This run uses the IHP SG13G2 PDK with a modified .lib file. The gates' delay, capacitance and power values were changed, so the results differ from those of the original IHP SG13G2. The other PDK files (.lef, .gds, wire RC) are unchanged.

File: config.mk
export PLATFORM = ihp-sg13g2
export DESIGN_NAME = periph_irq_arbiter
export DESIGN_NICKNAME = d
export VERILOG_FILES = /design/src/rtl/periph_irq_pkg.sv /design/src/rtl/rr_priority_picker.sv /design/src/rtl/periph_irq_arbiter.sv
export SDC_FILE = /design/constraint.sdc
export NUM_CORES = 1
export LEC_CHECK = 0
export BUFFER_PORTS_ARGS = -buffer_cell sg13g2_buf_1
export CELL_PAD_IN_SITES_DETAIL_PLACEMENT = 1
export CELL_PAD_IN_SITES_GLOBAL_PLACEMENT = 1
export CORE_MARGIN = 24
export CORE_UTILIZATION = 29
export CTS_CLUSTER_SIZE = 6
export DETAILED_ROUTE_END_ITERATION = 8
export LIB_FILES = /design/modified/sg13g2_stdcell_typ_1p20V_25C.lib
export PLACE_DENSITY_LB_ADDON = 0.2
export SLEW_MARGIN = 15
export SYNTH_ARGS = -nofsm -noshare
export SYNTH_HDL_FRONTEND = slang
export SYNTH_HIERARCHICAL = 1
export SYNTH_SLANG_ARGS = --single-unit
File: constraint.sdc
create_clock -name clk_i -period 0.9 [get_ports clk_i]
set_clock_uncertainty 0.1 [all_clocks]
set_input_delay 0 -clock clk_i [delete_from_list [all_inputs] [get_ports clk_i]]
set_output_delay 0 -clock clk_i [all_outputs]
set_load 0.1 [all_outputs]
File: src/rtl/periph_irq_pkg.sv
`default_nettype none
// ============================================================================
// Module   : periph_irq_pkg
// Purpose  : Shared register map, FSM state encoding and helpers for the
//            peripheral interrupt arbiter.
// Revision : 1.0
// ============================================================================
package periph_irq_pkg;

    localparam logic [31:0] REG_MASK    = 32'h0000_0000;
    localparam logic [31:0] REG_PENDING = 32'h0000_0004;
    localparam logic [31:0] REG_ACTIVE  = 32'h0000_0008;
    localparam logic [31:0] REG_MODE    = 32'h0000_000C;

    localparam logic [31:0] CAUSE_BASE_DEFAULT = 32'h8000_0010;

    // Grant index width covers the full legal source range (up to 16).
    localparam int ID_W = 4;

    typedef enum logic [1:0] {
        IDLE   = 2'd0,
        ACTIVE = 2'd1,
        RETURN = 2'd2
    } state_t;

    // Successor of a source index, wrapping back to 0 after the last source.
    function automatic logic [ID_W-1:0] wrap_inc(input logic [ID_W-1:0] v, input int n);
        if ({28'd0, v} >= 32'(n - 1)) begin
            return '0;
        end
        return v + 1'b1;
    endfunction

endpackage
`default_nettype wire

File: src/rtl/rr_priority_picker.sv
`default_nettype none
// ============================================================================
// Module   : rr_priority_picker
// Purpose  : Combinational picker; fixed (lowest index) or round-robin from ptr.
// Revision : 1.0
// ============================================================================
module rr_priority_picker
    import periph_irq_pkg::*;
#(
    parameter int N_SRC = 4
) (
    input  logic [N_SRC-1:0] req,
    input  logic [ID_W-1:0]  ptr,
    input  logic             mode,
    output logic             found,
    output logic [ID_W-1:0]  idx
);

    localparam logic [ID_W:0] N_EXT = N_SRC[ID_W:0];

    logic [ID_W-1:0]  start;
    logic [N_SRC-1:0] rotated;
    logic [ID_W-1:0]  offset;
    logic [ID_W:0]    sum;
    logic [ID_W:0]    diff;

    assign start = mode ? ptr : '0;

    // Rotating a doubled copy puts the search start at bit 0, so the lowest
    // set bit is the first requester at or after start.
    assign rotated = N_SRC'({req, req} >> start);

    always_comb begin
        found  = 1'b0;
        offset = '0;
        for (int i = N_SRC - 1; i >= 0; i--) begin
            if (rotated[i]) begin
                found  = 1'b1;
                offset = ID_W'(i);
            end
        end
    end

    assign sum  = {1'b0, start} + {1'b0, offset};
    assign diff = sum - N_EXT;
    assign idx  = (sum >= N_EXT) ? diff[ID_W-1:0] : sum[ID_W-1:0];

endmodule
`default_nettype wire

File: src/rtl/periph_irq_arbiter.sv
`default_nettype none
// ============================================================================
// Module   : periph_irq_arbiter
// Purpose  : Shares the core interrupt line among N_SRC peripheral sources with
//            a bus-mapped mask/mode/status register file.
// Revision : 1.0
// ============================================================================
module periph_irq_arbiter
    import periph_irq_pkg::*;
#(
    parameter int          N_SRC      = 4,
    parameter logic [31:0] CAUSE_BASE = CAUSE_BASE_DEFAULT
) (
    input  logic             clk_i,
    input  logic             rst_ni,
    input  logic [31:0]      addr_i,
    input  logic             req_i,
    input  logic             write_enable_i,
    input  logic [31:0]      write_data_i,
    output logic [31:0]      read_data_o,
    input  logic [N_SRC-1:0] irq_req_i,
    output logic [N_SRC-1:0] irq_ret_o,
    output logic             irq_o,
    output logic [31:0]      irq_cause_o,
    input  logic             mret_i
);

    state_t           state;
    state_t           state_nxt;
    logic [N_SRC-1:0] mask;
    logic             mode;
    logic [ID_W-1:0]  rr_ptr;
    logic [ID_W-1:0]  rr_ptr_nxt;
    logic [ID_W-1:0]  grant_id;
    logic [ID_W-1:0]  grant_id_nxt;
    logic             irq_nxt;
    logic [31:0]      cause_nxt;
    logic [N_SRC-1:0] ret_nxt;
    logic [N_SRC-1:0] grant_onehot;
    logic [N_SRC-1:0] cand;
    logic             found;
    logic [ID_W-1:0]  winner;
    logic             busy;
    logic             bus_wr;
    logic             bus_rd;
    logic [31:0]      rd_mux;
    logic             unused_wdata;

    assign cand   = irq_req_i & mask;
    assign busy   = (state != IDLE);
    assign bus_wr = req_i & write_enable_i;
    assign bus_rd = req_i & ~write_enable_i;

    assign unused_wdata = ^write_data_i;

    rr_priority_picker #(
        .N_SRC (N_SRC)
    ) u_picker (
        .req   (cand),
        .ptr   (rr_ptr),
        .mode  (mode),
        .found (found),
        .idx   (winner)
    );

    always_comb begin
        grant_onehot = '0;
        for (int i = 0; i < N_SRC; i++) begin
            grant_onehot[i] = (grant_id == ID_W'(i));
        end
    end

    always_ff @(posedge clk_i or negedge rst_ni) begin
        if (!rst_ni) begin
            state <= IDLE;
        end else begin
            state <= state_nxt;
        end
    end

    always_comb begin
        state_nxt    = state;
        irq_nxt      = irq_o;
        cause_nxt    = irq_cause_o;
        ret_nxt      = '0;
        grant_id_nxt = grant_id;
        rr_ptr_nxt   = rr_ptr;
        case (state)
            IDLE: begin
                if (found) begin
                    grant_id_nxt = winner;
                    irq_nxt      = 1'b1;
                    cause_nxt    = CAUSE_BASE | 32'(winner);
                    rr_ptr_nxt   = wrap_inc(winner, N_SRC);
                    state_nxt    = ACTIVE;
                end
            end
            // The core owns the grant: request drops or mask changes do not revoke it.
            ACTIVE: begin
                if (mret_i) begin
                    irq_nxt   = 1'b0;
                    cause_nxt = '0;
                    ret_nxt   = grant_onehot;
                    state_nxt = RETURN;
                end
            end
            RETURN: begin
                state_nxt = IDLE;
            end
            default: begin
                state_nxt = IDLE;
            end
        endcase
    end

    always_ff @(posedge clk_i or negedge rst_ni) begin
        if (!rst_ni) begin
            irq_o       <= 1'b0;
            irq_cause_o <= '0;
            irq_ret_o   <= '0;
            grant_id    <= '0;
            rr_ptr      <= '0;
        end else begin
            irq_o       <= irq_nxt;
            irq_cause_o <= cause_nxt;
            irq_ret_o   <= ret_nxt;
            grant_id    <= grant_id_nxt;
            rr_ptr      <= rr_ptr_nxt;
        end
    end

    always_comb begin
        rd_mux = '0;
        case (addr_i)
            REG_MASK:    rd_mux = 32'(mask);
            REG_PENDING: rd_mux = 32'(cand);
            REG_ACTIVE:  rd_mux = {busy, 27'd0, grant_id};
            REG_MODE:    rd_mux = {31'd0, mode};
            default:     rd_mux = '0;
        endcase
    end

    always_ff @(posedge clk_i or negedge rst_ni) begin
        if (!rst_ni) begin
            mask        <= '0;
            mode        <= 1'b0;
            read_data_o <= '0;
        end else begin
            if (bus_wr && addr_i == REG_MASK) begin
                mask <= write_data_i[N_SRC-1:0];
            end
            if (bus_wr && addr_i == REG_MODE) begin
                mode <= write_data_i[0];
            end
            if (bus_rd) begin
                read_data_o <= rd_mux;
            end
        end
    end

endmodule
`default_nettype wire

File: ihp-sg13g2_excerpts/config.mk
# Excerpt of ihp-sg13g2/config.mk
# The design's config.mk overrides what is set with ?=.
export DONT_USE_CELLS += \
sg13g2_lgcp_1 \
sg13g2_sighold \
sg13g2_slgcp_1 \
sg13g2_dfrbp_2
export CORE_MARGIN ?= 17.5
export PLACE_DENSITY ?= 0.65
export MIN_ROUTING_LAYER    ?= Metal2
export MAX_ROUTING_LAYER    ?= Metal5
File: ihp-sg13g2_excerpts/tech.lef
# Excerpt of ihp-sg13g2/lef/sg13g2_tech.lef
LAYER Metal2
  TYPE ROUTING ;
  DIRECTION VERTICAL ;
  PITCH 0.48 ;
  WIDTH 0.20 ;
END Metal2
LAYER Metal3
  TYPE ROUTING ;
  DIRECTION HORIZONTAL ;
  PITCH 0.42 ;
  WIDTH 0.20 ;
END Metal3
LAYER Metal4
  TYPE ROUTING ;
  DIRECTION VERTICAL ;
  PITCH 0.48 ;
  WIDTH 0.20 ;
END Metal4
LAYER Metal5
  TYPE ROUTING ;
  DIRECTION HORIZONTAL ;
  PITCH 0.42 ;
  WIDTH 0.20 ;
END Metal5
# Excerpt of ihp-sg13g2/lef/sg13g2_stdcell.lef
SITE CoreSite
  CLASS CORE ;
  SIZE 0.48 BY 3.78 ;
END CoreSite
File: ihp-sg13g2_excerpts/setRC.tcl
# Excerpt of ihp-sg13g2/setRC.tcl
# Resistance in kohm and capacitance in pF, per um of wire. Final timing uses extracted values instead.
set_layer_rc -layer Metal2 -resistance 2.53519E-03 -capacitance 1.69121E-04
set_layer_rc -layer Metal3 -resistance 1.54329E-03 -capacitance 1.82832E-04
set_layer_rc -layer Metal4 -resistance 6.31424E-04 -capacitance 1.66454E-04
set_layer_rc -layer Metal5 -resistance 6.84051E-04 -capacitance 8.57431E-05
set_wire_rc -signal -resistance 2.07259E-03 -capacitance 1.73072E-04
set_wire_rc -clock -resistance 2.48603E-03 -capacitance 1.44812E-04
File: ihp-sg13g2_excerpts/modified/cells.lib
/* modified .lib (not the original values) */
/* An excerpt, not the whole library; the values are the modified ones that the flow read. Cells:
   for some kinds of gate, the type with the most instances after synthesis of the first run. Some
   cells of the worst setup path after layout of the first run are included. Some of that path's
   arcs have their delay table, with only the index points near the path's slews and loads. Where
   several tables fit an arc's edges, the slowest sets its delay; tables that set no delay on this
   path are left out. Further tables are examples, with their first few index points only.
   Everything else is left out. */
/* /design/modified/sg13g2_stdcell_typ_1p20V_25C.lib (modified) */
library (sg13g2_stdcell_typ_1p20V_25C) {
  delay_model : table_lookup;
  capacitive_load_unit (1,pf);
  leakage_power_unit : "1pW";
  time_unit : "1ns";
  voltage_unit : "1V";
  input_threshold_pct_fall : 50;
  input_threshold_pct_rise : 50;
  nom_voltage : 1.2;
  output_threshold_pct_fall : 50;
  output_threshold_pct_rise : 50;
  slew_lower_threshold_pct_fall : 20;
  slew_lower_threshold_pct_rise : 20;
  slew_upper_threshold_pct_fall : 80;
  slew_upper_threshold_pct_rise : 80;
  power_lut_template (POWER_7x7ds1) {
    variable_1 : input_transition_time;
    variable_2 : total_output_net_capacitance;
  }
  lu_table_template (TIMING_DELAY_7x7ds1) {
    variable_1 : input_net_transition;
    variable_2 : total_output_net_capacitance;
  }
  power_lut_template (passive_POWER_7x1ds1) {
    variable_1 : input_transition_time;
  }
  cell (sg13g2_a21o_1) {
    area : 12.7008;
    pin (X) {
      direction : "output";
      function : "((A1*A2)+B1)";
      max_capacitance : 0.3;
      timing () {
        related_pin : "B1";
        timing_sense : positive_unate;
        timing_type : combinational;
        when : "(A1 * !A2)";
        cell_fall (TIMING_DELAY_7x7ds1) {
          index_1 ("0.0186, 0.0966, 0.174");
          index_2 ("0.001, 0.0234, 0.039");
          values ( \
            "0.0612953, 0.105232, 0.129677", \
            "0.083334, 0.127524, 0.152185", \
            "0.0993874, 0.14461, 0.169402" \
          );
        }
      }
    }
    pin (A1) {
      direction : "input";
      capacitance : 0.00266323;
    }
    pin (A2) {
      direction : "input";
      capacitance : 0.00275119;
    }
    pin (B1) {
      direction : "input";
      capacitance : 0.002579;
    }
  }
  cell (sg13g2_a22oi_1) {
    area : 10.8486;
    cell_leakage_power : 166.638;
    pin (Y) {
      direction : "output";
      function : "!((A1*A2)+(B1*B2))";
      max_capacitance : 0.3;
    }
    pin (A1) {
      direction : "input";
      capacitance : 0.00304154;
    }
    pin (A2) {
      direction : "input";
      capacitance : 0.00303378;
    }
    pin (B1) {
      direction : "input";
      capacitance : 0.00297711;
    }
    pin (B2) {
      direction : "input";
      capacitance : 0.00295508;
    }
  }
  cell (sg13g2_and2_1) {
    area : 9.072;
    cell_leakage_power : 149.995;
    pin (X) {
      direction : "output";
      function : "(A*B)";
      max_capacitance : 0.3;
      timing () {
        related_pin : "A";
        timing_sense : positive_unate;
        timing_type : combinational;
        cell_rise (TIMING_DELAY_7x7ds1) {
          index_1 ("0.0186, 0.0966, 0.174");
          index_2 ("0.001, 0.0234");
          values ( \
            "0.0338117, 0.0688918", \
            "0.0502285, 0.085805", \
            "0.0610016, 0.0969995" \
          );
        }
      }
    }
    pin (A) {
      direction : "input";
      capacitance : 0.0021866;
    }
    pin (B) {
      direction : "input";
      capacitance : 0.00218106;
    }
  }
  cell (sg13g2_buf_1) {
    area : 7.2576;
    cell_leakage_power : 140.103;
    pin (X) {
      direction : "output";
      function : "A";
      max_capacitance : 0.3;
      timing () {
        related_pin : "A";
        timing_sense : positive_unate;
        timing_type : combinational;
        cell_rise (TIMING_DELAY_7x7ds1) {
          index_1 ("0.0186, 0.0966, 0.174");
          index_2 ("0.001, 0.0234");
          values ( \
            "0.0248504, 0.0576575", \
            "0.0414872, 0.074614", \
            "0.051894, 0.0853895" \
          );
        }
      }
      internal_power () {
        related_pin : "A";
        rise_power (POWER_7x7ds1) {
          index_1 ("0.0186, 0.0966, 0.174");
          index_2 ("0.001, 0.0234");
          values ( \
            "0.00285721, 0.00306221", \
            "0.00272152, 0.00288955", \
            "0.00274052, 0.00286379" \
          );
        }
      }
    }
    pin (A) {
      direction : "input";
      capacitance : 0.00221812;
    }
  }
  cell (sg13g2_dfrbpq_1) {
    area : 48.9888;
    cell_leakage_power : 464.57;
    pin (Q) {
      direction : "output";
      function : "IQ";
      max_capacitance : 0.3;
    }
    pin (CLK) {
      direction : "input";
      capacitance : 0.0026312;
      internal_power () {
        rise_power (passive_POWER_7x1ds1) {
          index_1 ("0.0186, 0.0966, 0.174");
          values ( \
            "0.00751182, 0.00724914, 0.00726709" \
          );
        }
      }
    }
    pin (D) {
      direction : "input";
      capacitance : 0.00134864;
    }
    pin (RESET_B) {
      direction : "input";
      capacitance : 0.00483233;
    }
    ff (IQ,IQN) {
      clear : "RESET_B'";
      clocked_on : "CLK";
      next_state : "D";
    }
  }
  cell (sg13g2_dfrbpq_2) {
    area : 50.8032;
    pin (Q) {
      direction : "output";
      function : "IQ";
      max_capacitance : 0.6;
      timing () {
        related_pin : "CLK";
        timing_sense : non_unate;
        timing_type : rising_edge;
        cell_rise (TIMING_DELAY_7x7ds1) {
          index_1 ("0.0186, 0.0966");
          index_2 ("0.001, 0.0468");
          values ( \
            "0.133983, 0.191396", \
            "0.164022, 0.221428" \
          );
        }
      }
    }
    pin (CLK) {
      direction : "input";
      capacitance : 0.00264011;
    }
    pin (D) {
      direction : "input";
      capacitance : 0.00135212;
    }
    pin (RESET_B) {
      direction : "input";
      capacitance : 0.00487418;
    }
    ff (IQ,IQN) {
      clear : "RESET_B'";
      clocked_on : "CLK";
      next_state : "D";
    }
  }
  cell (sg13g2_inv_1) {
    area : 5.4432;
    cell_leakage_power : 58.593;
    pin (Y) {
      direction : "output";
      function : "!(A)";
      max_capacitance : 0.3;
      timing () {
        related_pin : "A";
        timing_sense : negative_unate;
        timing_type : combinational;
        cell_rise (TIMING_DELAY_7x7ds1) {
          index_1 ("0.0186, 0.0966");
          index_2 ("0.001, 0.0234, 0.039");
          values ( \
            "0.0148066, 0.0611258, 0.0922586", \
            "0.02868, 0.0917129, 0.124086" \
          );
        }
      }
    }
    pin (A) {
      direction : "input";
      capacitance : 0.00301082;
    }
  }
  cell (sg13g2_mux2_1) {
    area : 18.144;
    cell_leakage_power : 224.168;
    pin (X) {
      direction : "output";
      function : "(!S*A0)+(S*A1)";
      max_capacitance : 0.3;
      internal_power () {
        related_pin : "S";
        rise_power (POWER_7x7ds1) {
          index_1 ("0.0186, 0.0966, 0.174");
          index_2 ("0.001, 0.0234, 0.039");
          values ( \
            "0.00580913, 0.00605272, 0.00607032", \
            "0.00575068, 0.00598191, 0.00601928", \
            "0.00573071, 0.00591663, 0.00595605" \
          );
        }
      }
    }
    pin (A0) {
      direction : "input";
      capacitance : 0.00266933;
    }
    pin (A1) {
      direction : "input";
      capacitance : 0.00276923;
    }
    pin (S) {
      direction : "input";
      capacitance : 0.0048483;
    }
  }
  cell (sg13g2_mux2_2) {
    area : 19.9584;
    pin (X) {
      direction : "output";
      function : "(!S*A0)+(S*A1)";
      max_capacitance : 0.6;
      timing () {
        related_pin : "S";
        timing_sense : negative_unate;
        timing_type : combinational;
        when : "(A0 * !A1)";
        cell_fall (TIMING_DELAY_7x7ds1) {
          index_1 ("0.0186, 0.0966, 0.174");
          index_2 ("0.001, 0.0468");
          values ( \
            "0.107173, 0.159831", \
            "0.129522, 0.182349", \
            "0.143798, 0.196495" \
          );
        }
      }
    }
    pin (A0) {
      direction : "input";
      capacitance : 0.0026612;
    }
    pin (A1) {
      direction : "input";
      capacitance : 0.00276026;
    }
    pin (S) {
      direction : "input";
      capacitance : 0.00484049;
    }
  }
  cell (sg13g2_nand2_1) {
    area : 7.2576;
    cell_leakage_power : 51.1847;
    pin (Y) {
      direction : "output";
      function : "!(A*B)";
      max_capacitance : 0.3;
      timing () {
        related_pin : "A";
        timing_sense : negative_unate;
        timing_type : combinational;
        cell_rise (TIMING_DELAY_7x7ds1) {
          index_1 ("0.0186, 0.0966, 0.174");
          index_2 ("0.001, 0.0234");
          values ( \
            "0.0154482, 0.059065", \
            "0.0297198, 0.0880688", \
            "0.0368419, 0.111049" \
          );
        }
      }
    }
    pin (A) {
      direction : "input";
      capacitance : 0.00282821;
    }
    pin (B) {
      direction : "input";
      capacitance : 0.00291856;
    }
  }
  cell (sg13g2_nor2b_1) {
    area : 9.072;
    cell_leakage_power : 145.889;
    pin (Y) {
      direction : "output";
      function : "!(A+!B_N)";
      max_capacitance : 0.3;
    }
    pin (A) {
      direction : "input";
      capacitance : 0.00242649;
    }
    pin (B_N) {
      direction : "input";
      capacitance : 0.00188072;
    }
  }
  cell (sg13g2_nor4_2) {
    area : 21.7728;
    pin (Y) {
      direction : "output";
      function : "!(A+B+C+D)";
      max_capacitance : 0.6;
      timing () {
        related_pin : "D";
        timing_sense : negative_unate;
        timing_type : combinational;
        cell_rise (TIMING_DELAY_7x7ds1) {
          index_1 ("0.0186, 0.0966");
          index_2 ("0.001, 0.0468");
          values ( \
            "0.0398502, 0.217545", \
            "0.0553838, 0.23394" \
          );
        }
      }
    }
    pin (A) {
      direction : "input";
      capacitance : 0.00477987;
    }
    pin (B) {
      direction : "input";
      capacitance : 0.00474524;
    }
    pin (C) {
      direction : "input";
      capacitance : 0.00470781;
    }
    pin (D) {
      direction : "input";
      capacitance : 0.0045932;
    }
  }
  cell (sg13g2_o21ai_1) {
    area : 9.072;
    cell_leakage_power : 94.98;
    pin (Y) {
      direction : "output";
      function : "!((A1+A2)*B1)";
      max_capacitance : 0.3;
      timing () {
        related_pin : "A2";
        timing_sense : negative_unate;
        timing_type : combinational;
        cell_rise (TIMING_DELAY_7x7ds1) {
          index_1 ("0.0186, 0.0966");
          index_2 ("0.001, 0.0234");
          values ( \
            "0.0345054, 0.127655", \
            "0.0518595, 0.148675" \
          );
        }
      }
    }
    pin (A1) {
      direction : "input";
      capacitance : 0.00367499;
    }
    pin (A2) {
      direction : "input";
      capacitance : 0.00364125;
    }
    pin (B1) {
      direction : "input";
      capacitance : 0.0034985;
    }
  }
  cell (sg13g2_or2_2) {
    area : 10.8864;
    cell_leakage_power : 131.133;
    pin (X) {
      direction : "output";
      function : "(A+B)";
      max_capacitance : 0.6;
      timing () {
        related_pin : "A";
        timing_sense : positive_unate;
        timing_type : combinational;
        cell_rise (TIMING_DELAY_7x7ds1) {
          index_1 ("0.0186, 0.0966");
          index_2 ("0.001, 0.0468");
          values ( \
            "0.0446069, 0.0925853", \
            "0.0724417, 0.120935" \
          );
        }
      }
    }
    pin (A) {
      direction : "input";
      capacitance : 0.00262802;
    }
    pin (B) {
      direction : "input";
      capacitance : 0.00244348;
    }
  }
  cell (sg13g2_tielo) {
    area : 7.2576;
    cell_leakage_power : 53.2202;
    pin (L_LO) {
      direction : "output";
      function : "0";
    }
  }
  cell (sg13g2_xnor2_1) {
    area : 14.5152;
    cell_leakage_power : 222.034;
    pin (Y) {
      direction : "output";
      function : "!(A^B)";
      max_capacitance : 0.3;
      timing () {
        related_pin : "B";
        timing_sense : non_unate;
        timing_type : combinational;
        cell_rise (TIMING_DELAY_7x7ds1) {
          index_1 ("0.0186, 0.0966");
          index_2 ("0.001, 0.0234");
          values ( \
            "0.0245128, 0.0937092", \
            "0.0392283, 0.112436" \
          );
        }
      }
    }
    pin (A) {
      direction : "input";
      capacitance : 0.00477852;
    }
    pin (B) {
      direction : "input";
      capacitance : 0.00432506;
    }
  }
}
(results with the modified .lib)
Cells and area after synthesis of the first run, for the excerpt's cell types
Instances and area
  buf_1: count 55, area 399.2 um2
  dfrbpq_1: count 27, area 1322.7 um2
  nand2_1: count 16, area 116.1 um2
  o21ai_1: count 12, area 108.9 um2
  mux2_1: count 10, area 181.4 um2
  and2_1: count 9, area 81.6 um2
  inv_1: count 9, area 49.0 um2
  a22oi_1: count 8, area 86.8 um2
  a21o_1: count 7, area 88.9 um2
  nor2b_1: count 7, area 63.5 um2
  nor4_2: count 6, area 130.6 um2
  xnor2_1: count 3, area 43.5 um2
  mux2_2: count 2, area 39.9 um2
  or2_2: count 2, area 21.8 um2
  tielo: count 1, area 7.3 um2
  other types (17): count 64, area 714.9 um2
  all cells: count 238, area 3456.1 um2

Cell delays on the worst setup path of the routed design of the first run
Loads are pin plus wire capacitance. Wire resistance can move a delay away from a plain table lookup.
Launch
  path type: reg-to-reg
  launch clock arrival: 0.0928 ns
Arcs
  dfrbpq_2: arc CLK to Q, edge in and out rise to rise, input wire delay 0.0000 ns, input slew 0.0235 ns, fanout 5, load 0.0238 pF, cell delay 0.1643 ns
  mux2_2: arc S to X, edge in and out rise to fall, input wire delay 0.0004 ns, input slew 0.0481 ns, fanout 1, load 0.0059 pF, cell delay 0.1212 ns
  a22oi_1: arc B2 to Y, edge in and out fall to rise, input wire delay 0.0001 ns, input slew 0.0272 ns, fanout 2, load 0.0106 pF, cell delay 0.0741 ns
  buf_1: arc A to X, edge in and out rise to rise, input wire delay 0.0001 ns, input slew 0.0850 ns, fanout 1, load 0.0059 pF, cell delay 0.0462 ns
  buf_1: arc A to X, edge in and out rise to rise, input wire delay 0.0001 ns, input slew 0.0176 ns, fanout 1, load 0.0040 pF, cell delay 0.0290 ns
  a22oi_1: arc A1 to Y, edge in and out rise to fall, input wire delay 0.0000 ns, input slew 0.0128 ns, fanout 1, load 0.0044 pF, cell delay 0.0385 ns
  a21o_1: arc B1 to X, edge in and out fall to fall, input wire delay 0.0000 ns, input slew 0.0347 ns, fanout 1, load 0.0046 pF, cell delay 0.0729 ns
  o21ai_1: arc A2 to Y, edge in and out fall to rise, input wire delay 0.0000 ns, input slew 0.0213 ns, fanout 1, load 0.0047 pF, cell delay 0.0505 ns
  xnor2_1: arc B to Y, edge in and out rise to rise, input wire delay 0.0000 ns, input slew 0.0477 ns, fanout 2, load 0.0120 pF, cell delay 0.0646 ns
  xnor2_1: arc B to Y, edge in and out rise to fall, input wire delay 0.0002 ns, input slew 0.0657 ns, fanout 1, load 0.0065 pF, cell delay 0.0428 ns
  nor4_2: arc D to Y, edge in and out fall to rise, input wire delay 0.0001 ns, input slew 0.0308 ns, fanout 1, load 0.0043 pF, cell delay 0.0552 ns
  a21o_1: arc B1 to X, edge in and out rise to rise, input wire delay 0.0000 ns, input slew 0.0627 ns, fanout 1, load 0.0024 pF, cell delay 0.0520 ns
At the end point
  arrival time: 0.9050 ns
  data required time: 0.8036 ns
  slack: -0.1015 ns

(results with the modified .lib)
==> impl_metrics.ini, run 1 <==
[critical_path]
criticalPathCategory = reg2reg
arrival_ps = 910
r2r_end = rr_ptr[1]$_DFFE_PN0P_
startpoint = rr_ptr[0]$_DFFE_PN0P_
crit_fanout = 5
end_kind = register
ff2ff_path_depth = 11
cp-start-kind = register
crit_required_ps = 800
r2r-start = rr_ptr[0]$_DFFE_PN0P_
r2r_slack_ps = -100

[power_and_ir_drop]
p_switching_w = 0.000818
intPower_w = 0.00127
pwr-share-clk = 0.182
swShare = 0.391
power.leakage_nw = 393
power_frac_comb = 0.288
pwr_density_cell_nw_per_um2 = 468
irDropWorstVdd_mv = 3.87
p_total_w = 0.00209
p_seq_frac = 0.530

[clocking]
clk_latency_ps = 90
cts.path.max_buffers = 2
clk_pin_slew_ps = 20
cts_buffers = 5
cts-root-buf = buf_4
htreeDepth = 2
clkSinkCount = 27
cts_tree = done

[logic_synthesis]
syn_inst = 238
syn_avg_cell_area_sq_um = 14.5
synth_cell_types = 32
synth_top_area_frac = 0.383
yosysMostFrequentCell = buf_1
synth_area_leader_cell = dfrbpq_1
ys.flop_type = dfrbpq_1
netlist_top_cells_area = dfrbpq_1, buf_1, mux2_1
ys_top_cells_by_count = buf_1, dfrbpq_1, nand2_1
ys_seq_elements = 27
syn-cell-area_sq_um = 3460
yosysWarningCount = 4
ys_seq_area_frac = 0.383

[status]
violations = negative setup slack
status = finished with violations

[final_layout]
finalInstanceArea_sq_um = 4470
fin_util = 0.388
regArea_sq_um = 1330
fillers = 890
drive_above_1_share = 0.0962
final_cell_count_no_fill = 364
nets = 436
area_growth_pct = 29.4
multi_input_area_sq_um = 1590
num_antenna_cells = 0

[routing]
first_pass_iters = 4
drt_iter0_drc = 59
routed-wl-metal4_um = 94
wl_metal3_mm = 3.60
drt-vias-per-instance = 4.93
drc = 0
wl_per_cell_um = 25.1
wl_metal2_mm = 5.46
wirelength_mm = 9.15
drt.antenna.violating_nets = 0
vias = 1793
top_layer_used = Metal4

[placed_design]
hpwl_mm = 7.93
port_buffers = 60
routabilityCongestion = 0.522
place_inst = 339
placed_cell_area_sq_um = 4140

[die]
die_h_um = 157
pin_count = 142
core_sq_um = 11500
rows = 28
die-area_sq_um = 24700
die_w_um = 157
nWellTaps = 0
start_util = 0.300

[sta]
fmax_mhz = 999
tightest_slew_ps = 216
rsz0062_at_grt = yes
period_minus_slack_ps = 1000
setup_viol_count_final = 11
worst_slack_ps = -101
relSlewSlack = 0.914
hold_viol = 0
finalCritPeriodShare = 1.11
drv_fanout = 0
slew_violations = 0

[global_routing]
grt_usage = 0.0517
grt_pass1_vias = 2047
grt_overflow_total = 0
grt_pass1_wl_mm = 14.0
grt_max_degree = 9
antenna_found_initial = 0

[worst_hold_path]
min_to = read_data_o[31]$_DFFE_PN0P_
hold_path_class = in2reg
min_path_cells = 4
holdCritStartpoint = addr_i[2]

[flow_run]
cap_violations = 0
timing repair:
action / in CTS / in global routing
hold buffers: 9 / 0
hold endpoints to repair: 19 / 0
gates resized for setup: 5 / 5
setup endpoints to repair: 11 / 12
setup buffers: 6 / 4
pin swaps: 9 / 9
flip-flops by register name, summed over array words and instances (netlist names):
name         count
mode             1
grant_id         4
state            2
mask             4
read_data_o      5
irq_cause_o      5
irq_ret_o        4
rr_ptr           2
kinds of logic after synthesis:
kind of cell	synth area share
AND/OR/NAND/NOR	0.274
multiplexers	0.0640
other	0.00210
flip-flops	0.383
XOR/XNOR	0.0126
AO/OA/AOI/OAI	0.101
buffers and inverters	0.164
power groups by stage:
| stage | Combinational, W | Sequential (W) | Clock (W) |
|---|---|---|---|
| after global routing | 0.000635 | 0.00111 | 0.000449 |
| after global placement | 0.000575 | 0.00112 | 0 |
| after CTS | 0.000591 | 0.00111 | 0.000396 |
| after detailed placement | 0.000576 | 0.00112 | 0 |
| final | 0.000603 | 0.00111 | 0.000380 |
| after floorplan | 0.000504 | 0.00115 | 0 |
placed cells by master (no fill, tap or decap), drive strengths merged:
cell type,instances
a21o,7
a21oi,4
a221oi,2
a22oi,8
and2,9
and3,3
and4,3
buf,119
dfrbpq,27
dlygate4sd3,9
inv,9
mux2,12
nand2,16
nand2b,13
nand3,7
nand3b,5
nand4,7
nor2,7
nor2b,8
nor3,2
nor4,9
o21ai,12
or2,3
tielo,60
xnor2,3
critical path: stages, from the launching register on:
cell and delay, ps:
dfrbpq_2 160, mux2_2 120, a22oi_1 70, buf_1 50, buf_1 30, a22oi_1 40, a21o_1 70, o21ai_1 50
xnor2_1 60, xnor2_1 40, nor4_2 60, a21o_1 50
stage by stage:
stage | hold WS, ps | TNS (ps) | setup slack [ps]
after floorplan | -25.4 | -196 | -42.8
after global placement | 27.9 | -480 | -70.8
after detailed placement | 27.5 | -934 | -116
after CTS | 5.28 | -742 | -88.7
after global routing | 31.3 | -1650 | -175
final | 4.44 | -836 | -101
how the worst max path moves through the flow:
stage                     cells after the start                         end
after global placement                        8     grant_id[2]$_DFFE_PN0P_
after detailed placement                      9     grant_id[2]$_DFFE_PN0P_
after global routing                         10  irq_cause_o[1]$_DFFE_PN0P_
after floorplan                               9       rr_ptr[1]$_DFFE_PN0P_
after CTS                                    11       rr_ptr[1]$_DFFE_PN0P_
final                                        11       rr_ptr[1]$_DFFE_PN0P_
per-layer routing:
layer,GRT usage,up-vias
Metal5,0,-
Metal4,0,0
Metal3,0.0750,22
Metal2,0.139,795
Metal1,-,976
layout make-up:
cell class / count / share of cell area
repair buffers: 120 / 0.217
tie cells: 60 / 0.0974
inverters: 9 / 0.0122
flip-flops and latches: 27 / 0.297
multi-input cells: 140 / 0.355
clock buffers: 8 / 0.0215
Note: power is estimated with default switching activity, not from simulation.
==> inputs of run 2 (changes only) <==
- CORE_UTILIZATION: 29 -> 30
- clock period: 0.9 -> 1.2 ns (I/O delays scaled with it)
(results with the modified .lib)
==> run 2 against run 1 <==
  * The flow now finishes without violations
  * Register-to-register slack better by 200 ps
  * Via count decreased by 9.8%
  * Sequential share of layout area up 1.9 points
  * Setup slack improved by 200 ps
  * Critical path depth fell by 1
  * Hold slack better by 1.5 ps
  * Sequential power down 25%
  * Clock-buffer cell count decreased by 2
  * Power fell by 26%
  * Maximum frequency is 9.0% lower
  * Routed wire length decreased by 2.4%
  * Clock power is 30% lower
  * Highest routed layer unchanged
==> impl_metrics.ini, run 2 (synthesis gave the netlist of run 1 again) <==
[status]
status = completed

[power_and_ir_drop]
intPower_w = 0.000945
power_frac_comb = 0.292
pwr_density_cell_nw_per_um2 = 370
power.leakage_nw = 376
p_switching_w = 0.000603
p_seq_frac = 0.537
swShare = 0.390
irDropWorstVdd_mv = 3.36
pwr-share-clk = 0.171

[global_routing]
grt_usage = 0.0494
globalRoutemetal4Util = 0
antenna_found_initial = 0
grt_pass1_wl_mm = 13.1
use_metal3 = 0.0680
grt_max_degree = 9
gr-max-usage-layer = Metal2
grt_overflow_total = 0
grt_pass1_vias = 1769
gr-usage-metal2 = 0.138

[routing]
drc = 0
drt_iter0_drc = 46
drt.antenna.violating_nets = 0
vias = 1617
first_pass_iters = 4
wirelength_mm = 8.94
drt-vias-per-instance = 4.90
wl_per_cell_um = 27.1

[final_layout]
area_growth_pct = 21.2
nets = 404
num_antenna_cells = 0
final_common_cell = buf_1
layout_common_cells = buf_1, tielo, dfrbpq_1, nand2_1
finalInstanceArea_sq_um = 4190
largestRegisters = irq_cause_o x5, read_data_o x5
drive_above_1_share = 0.0576
final_cell_count_no_fill = 330

[critical_path]
criticalPathCategory = reg2reg
r2r-start = rr_ptr[0]$_DFFE_PN0P_
arrival_ps = 1000
crit_fanout = 7
end_kind = register
cp-start-kind = register
r2r_slack_ps = 100
crit_required_ps = 1100
startpoint = rr_ptr[0]$_DFFE_PN0P_

[flow_run]
cap_violations = 0

[clocking]
clkSinkCount = 27
htreeDepth = 2
cts.path.max_buffers = 2
cts_tree = done
clk_latency_ps = 90
cts-root-buf = buf_4
clk_pin_slew_ps = 20
cts_buffers = 5
cts_resized = 0

[sta]
period_minus_slack_ps = 1100
rsz0062_at_grt = no
drv_fanout = 0
slew_violations = 0
fmax_mhz = 909
hold_viol = 0
finalCritPeriodShare = 0.917
tightest_slew_ps = 221
fin_tns_setup_ps = 0
setup_viol_count_final = 0
holdWs_ps = 5.96
relSlewSlack = 0.912

[die]
pin_count = 142
core_sq_um = 10900
nWellTaps = 0
die_w_um = 155
start_util = 0.316
die_h_um = 155
rows = 27
die-area_sq_um = 24100

[placed_design]
hpwl_mm = 7.73
port_buffers = 60
routabilityCongestion = 0.520
place_inst = 310
placed_cell_area_sq_um = 3900

[worst_hold_path]
holdCritStartpoint = addr_i[2]
hold_path_class = in2reg
-- run 2: cell count changes in the layout (fill, tap and decap cells not counted) --
cell,change
dfrbpq_2,-2
buf_1,-27
inv_4,-1
buf_2,-9
dfrbpq_1,+2
dlygate4sd3_1,+2
nor2b_2,-2
nor4_1,+2
nor2b_1,+2
nor4_2,-2
inv_1,+1
-- run 2: cell type report --
class                      count  area, sq um
clock buffer                   6         81.6
fill                         835         6740
inverter                       9         49.0
multi-input combinational    140         1560
sequential                    27         1320
tie                           60          435
timing repair buffer          88          740
-- run 2: stage by stage --
step / setup slack [ps] / total power [W] / utilization
floorplan: 225 / 0.00124 / -
global placement: 99.7 / 0.00127 / 0.357
detailed placement: 94.4 / 0.00127 / 0.357
CTS: 73.5 / 0.00155 / 0.381
global route: 1.67 / 0.00161 / 0.383
finish: 99.9 / 0.00155 / 0.383
-- run 2: path summary, 6_finish.rpt --
kind	to	cells past startpoint
setup / recovery	grant_id[0]$_DFFE_PN0P_	10
hold / removal	read_data_o[31]$_DFFE_PN0P_	4
setup reg to reg	grant_id[0]$_DFFE_PN0P_	10
hold reg to reg	read_data_o[31]$_DFFE_PN0P_	2
max in group asynchronous	irq_ret_o[3]$_DFF_PN0_	4
min in group asynchronous	read_data_o[31]$_DFFE_PN0P_	2
-- run 2: power by group through the flow --
| stage | clock network, W | registers, W | logic, W |
|---|---|---|---|
| 4_1_cts | 0.000271 | 0.000831 | 0.000443 |
| 2_1_floorplan | 0 | 0.000863 | 0.000378 |
| 5_1_grt | 0.000309 | 0.000831 | 0.000474 |
| 6_report | 0.000265 | 0.000831 | 0.000452 |
| 3_5_place_dp | 0 | 0.000837 | 0.000433 |
| 3_3_place_gp | 0 | 0.000837 | 0.000431 |
-- run 2: worst max-delay path, stage by stage (launching register included) --
cell,delay [ps]
dfrbpq_1,190
buf_1,70
mux2_2,120
a22oi_1,70
a22oi_1,70
o21ai_1,50
nand3b_1,70
nor2b_2,80
nand2b_2,40
buf_2,40
mux2_1,90
-- run 2: repair_timing --
| item | in CTS | in global routing |
|---|---|---|
| hold endpoints to repair | 19 | 0 |
| setup buffers | 0 | 3 |
| endpoints found under the setup margin | 0 | 2 |
| hold buffers | 11 | 0 |
-- run 2: metal layers --
metal / routed length, um / share of wire
Metal2: 5530 / 0.62
Metal3: 3390 / 0.38
Metal4: 13 / 0.0015
Metal5: 0 / 0
==> inputs of run 3 (changes only) <==
- CAP_MARGIN: not set -> 5
- HOLD_SLACK_MARGIN: not set -> 0.12
- SLEW_MARGIN: 15 -> 10
(results with the modified .lib)
==> run 3 against run 2 <==
  * Clock power barely moved
  * Power rose by 1.0%
  * Largest power group unchanged
  * Routed wire length rose by 5.9%
  * Flip-flop and latch count did not move
  * Highest routed layer unchanged
  * Hold slack improved by 110 ps
==> impl_metrics.ini, run 3 (synthesis gave the netlist of run 1 again) <==
[routing]
wirelength_mm = 9.47
drt_iter0_drc = 67
routed-wl-metal4_um = 16
wl_metal2_mm = 5.98
drc = 0
wl_metal3_mm = 3.47
drt.antenna.violating_nets = 0
drt-vias-per-instance = 4.84
vias = 1734
first_pass_iters = 4
wl_per_cell_um = 26.4

[clocking]
clk_pin_slew_ps = 20
cts-root-buf = buf_4
clkSinkCount = 27
htreeDepth = 2
cts.path.max_buffers = 2
cts_buffers = 5
cts_tree = done
clk_latency_ps = 90

[final_layout]
finalInstanceArea_sq_um = 4650
area_growth_pct = 34.6
layout_common_cells = buf_1, tielo, dlygate4sd3_1, dfrbpq_1, nand2_1
drive_above_1_share = 0.0559
fin_util = 0.426
nets = 432
num_antenna_cells = 0
final_common_cell = buf_1
largestRegisters = irq_cause_o x5, read_data_o x5
final_cell_count_no_fill = 358

[sta]
rsz0062_at_grt = no
fin_tns_setup_ps = 0
hold_viol = 0
finalCritPeriodShare = 0.968
drv_fanout = 0
setup_viol_count_final = 0
slew_violations = 0
period_minus_slack_ps = 1160
tightest_slew_ps = 221
relSlewSlack = 0.912
fmax_mhz = 861
holdWs_ps = 118

[status]
status = completed

[die]
core_sq_um = 10900
die_w_um = 155
die-area_sq_um = 24100
pin_count = 142
start_util = 0.316
rows = 27
die_h_um = 155
nWellTaps = 0

[placed_design]
routabilityCongestion = 0.520
placed_cell_area_sq_um = 3900
place_inst = 310
port_buffers = 60
hpwl_mm = 7.73

[global_routing]
grt_pass1_vias = 1910
grt_pass1_wl_mm = 14.1
grt_overflow_total = 0
antenna_found_initial = 0
grt_usage = 0.0529
grt_max_degree = 9

[critical_path]
arrival_ps = 1070
path_buf_inv = 6
crit_family = buffers and inverters
crit_fanout = 8
cpMostUsedCell = dlygate4sd3_1
crit_chain = dlygate4sd3_1 -> buf_1 -> nor4_1 -> dlygate4sd3_1 -> and4_1 -> buf_4 -> nand4_1 -> dlygate4sd3_1 -> nand3_1 -> dlygate4sd3_1
cp-start-kind = input port
crit_required_ps = 1100
slowest_delay_ps = 200
end_kind = register
criticalPathCategory = in2reg
r2r_slack_ps = 100
crit_slowest_cell = dlygate4sd3_1

[power_and_ir_drop]
irDropWorstVdd_mv = 3.58
power.leakage_nw = 357
pwr_density_cell_nw_per_um2 = 336

[worst_hold_path]
hold_path_class = reg2reg

[flow_run]
cap_violations = 0
[run 3: cell types whose count changed in the layout (fill, tap and decap cells not counted)]
cell           change
dlygate4sd2_1      +1
buf_1              -1
dlygate4sd3_1     +27
buf_4              +1
[run 3: final timing paths]
path                                            start                           to  cells past startpoint
setup / recovery                            addr_i[7]   read_data_o[1]$_DFFE_PN0P_                     10
hold / removal             irq_cause_o[2]$_DFFE_PN0P_   irq_cause_o[2]$_DFFE_PN0P_                      2
setup reg to reg                rr_ptr[0]$_DFFE_PN0P_      grant_id[0]$_DFFE_PN0P_                     10
hold reg to reg            irq_cause_o[2]$_DFFE_PN0P_   irq_cause_o[2]$_DFFE_PN0P_                      2
min in group asynchronous                      rst_ni  read_data_o[31]$_DFFE_PN0P_                      2
max in group asynchronous                      rst_ni       irq_ret_o[2]$_DFF_PN0_                      4
[run 3: layout make-up]
| type | instances | area, sq um |
|---|---|---|
| tie cells | 60 | 435 |
| fillers | 825 | 6270 |
| flip-flops and latches | 27 | 1320 |
| repair buffers | 116 | 1200 |
| inverters | 9 | 49.0 |
| multi-input cells | 140 | 1560 |
| clock buffers | 6 | 81.6 |
[run 3: where the power goes]
group          internal [W]  total (W)  switching (W)
Clock             0.0000853   0.000265       0.000180
Combinational     0.0000429   0.000468       0.000425
Sequential         0.000828   0.000831     0.00000319
Total              0.000956    0.00156       0.000608
[run 3: worst register-to-register path: cells and delay by family (launching register included)]
family          cells  stage delay (ps)
compound gates      3              200
buf+inv             2              110
mux                 2              210
flops               1              190
simple gates        3              190
[run 3: layer usage]
metal	part of all wire	up-vias	global-route usage
Metal4	0.0017	0	0
Metal2	0.63	758	0.151
Metal1	-	968	-
Metal3	0.37	8	0.0706
Metal5	0	-	0
[run 3: what timing repair did]
| action | 4_1_cts | 5_1_grt |
|---|---|---|
| setup buffers | 0 | 3 |
| endpoints found under the setup margin | 0 | 6 |
| hold buffers | 39 | 0 |
| hold endpoints to repair | 40 | 0 |
| resized for setup | 0 | 3 |
[run 3: stage by stage]
stage / power [W] / setup slack [ps]
floorplan: 0.00124 / 225
global placement: 0.00127 / 99.7
detailed placement: 0.00127 / 94.4
CTS: 0.00156 / 23.3
global route: 0.00163 / 0.629
finish: 0.00156 / 37.9
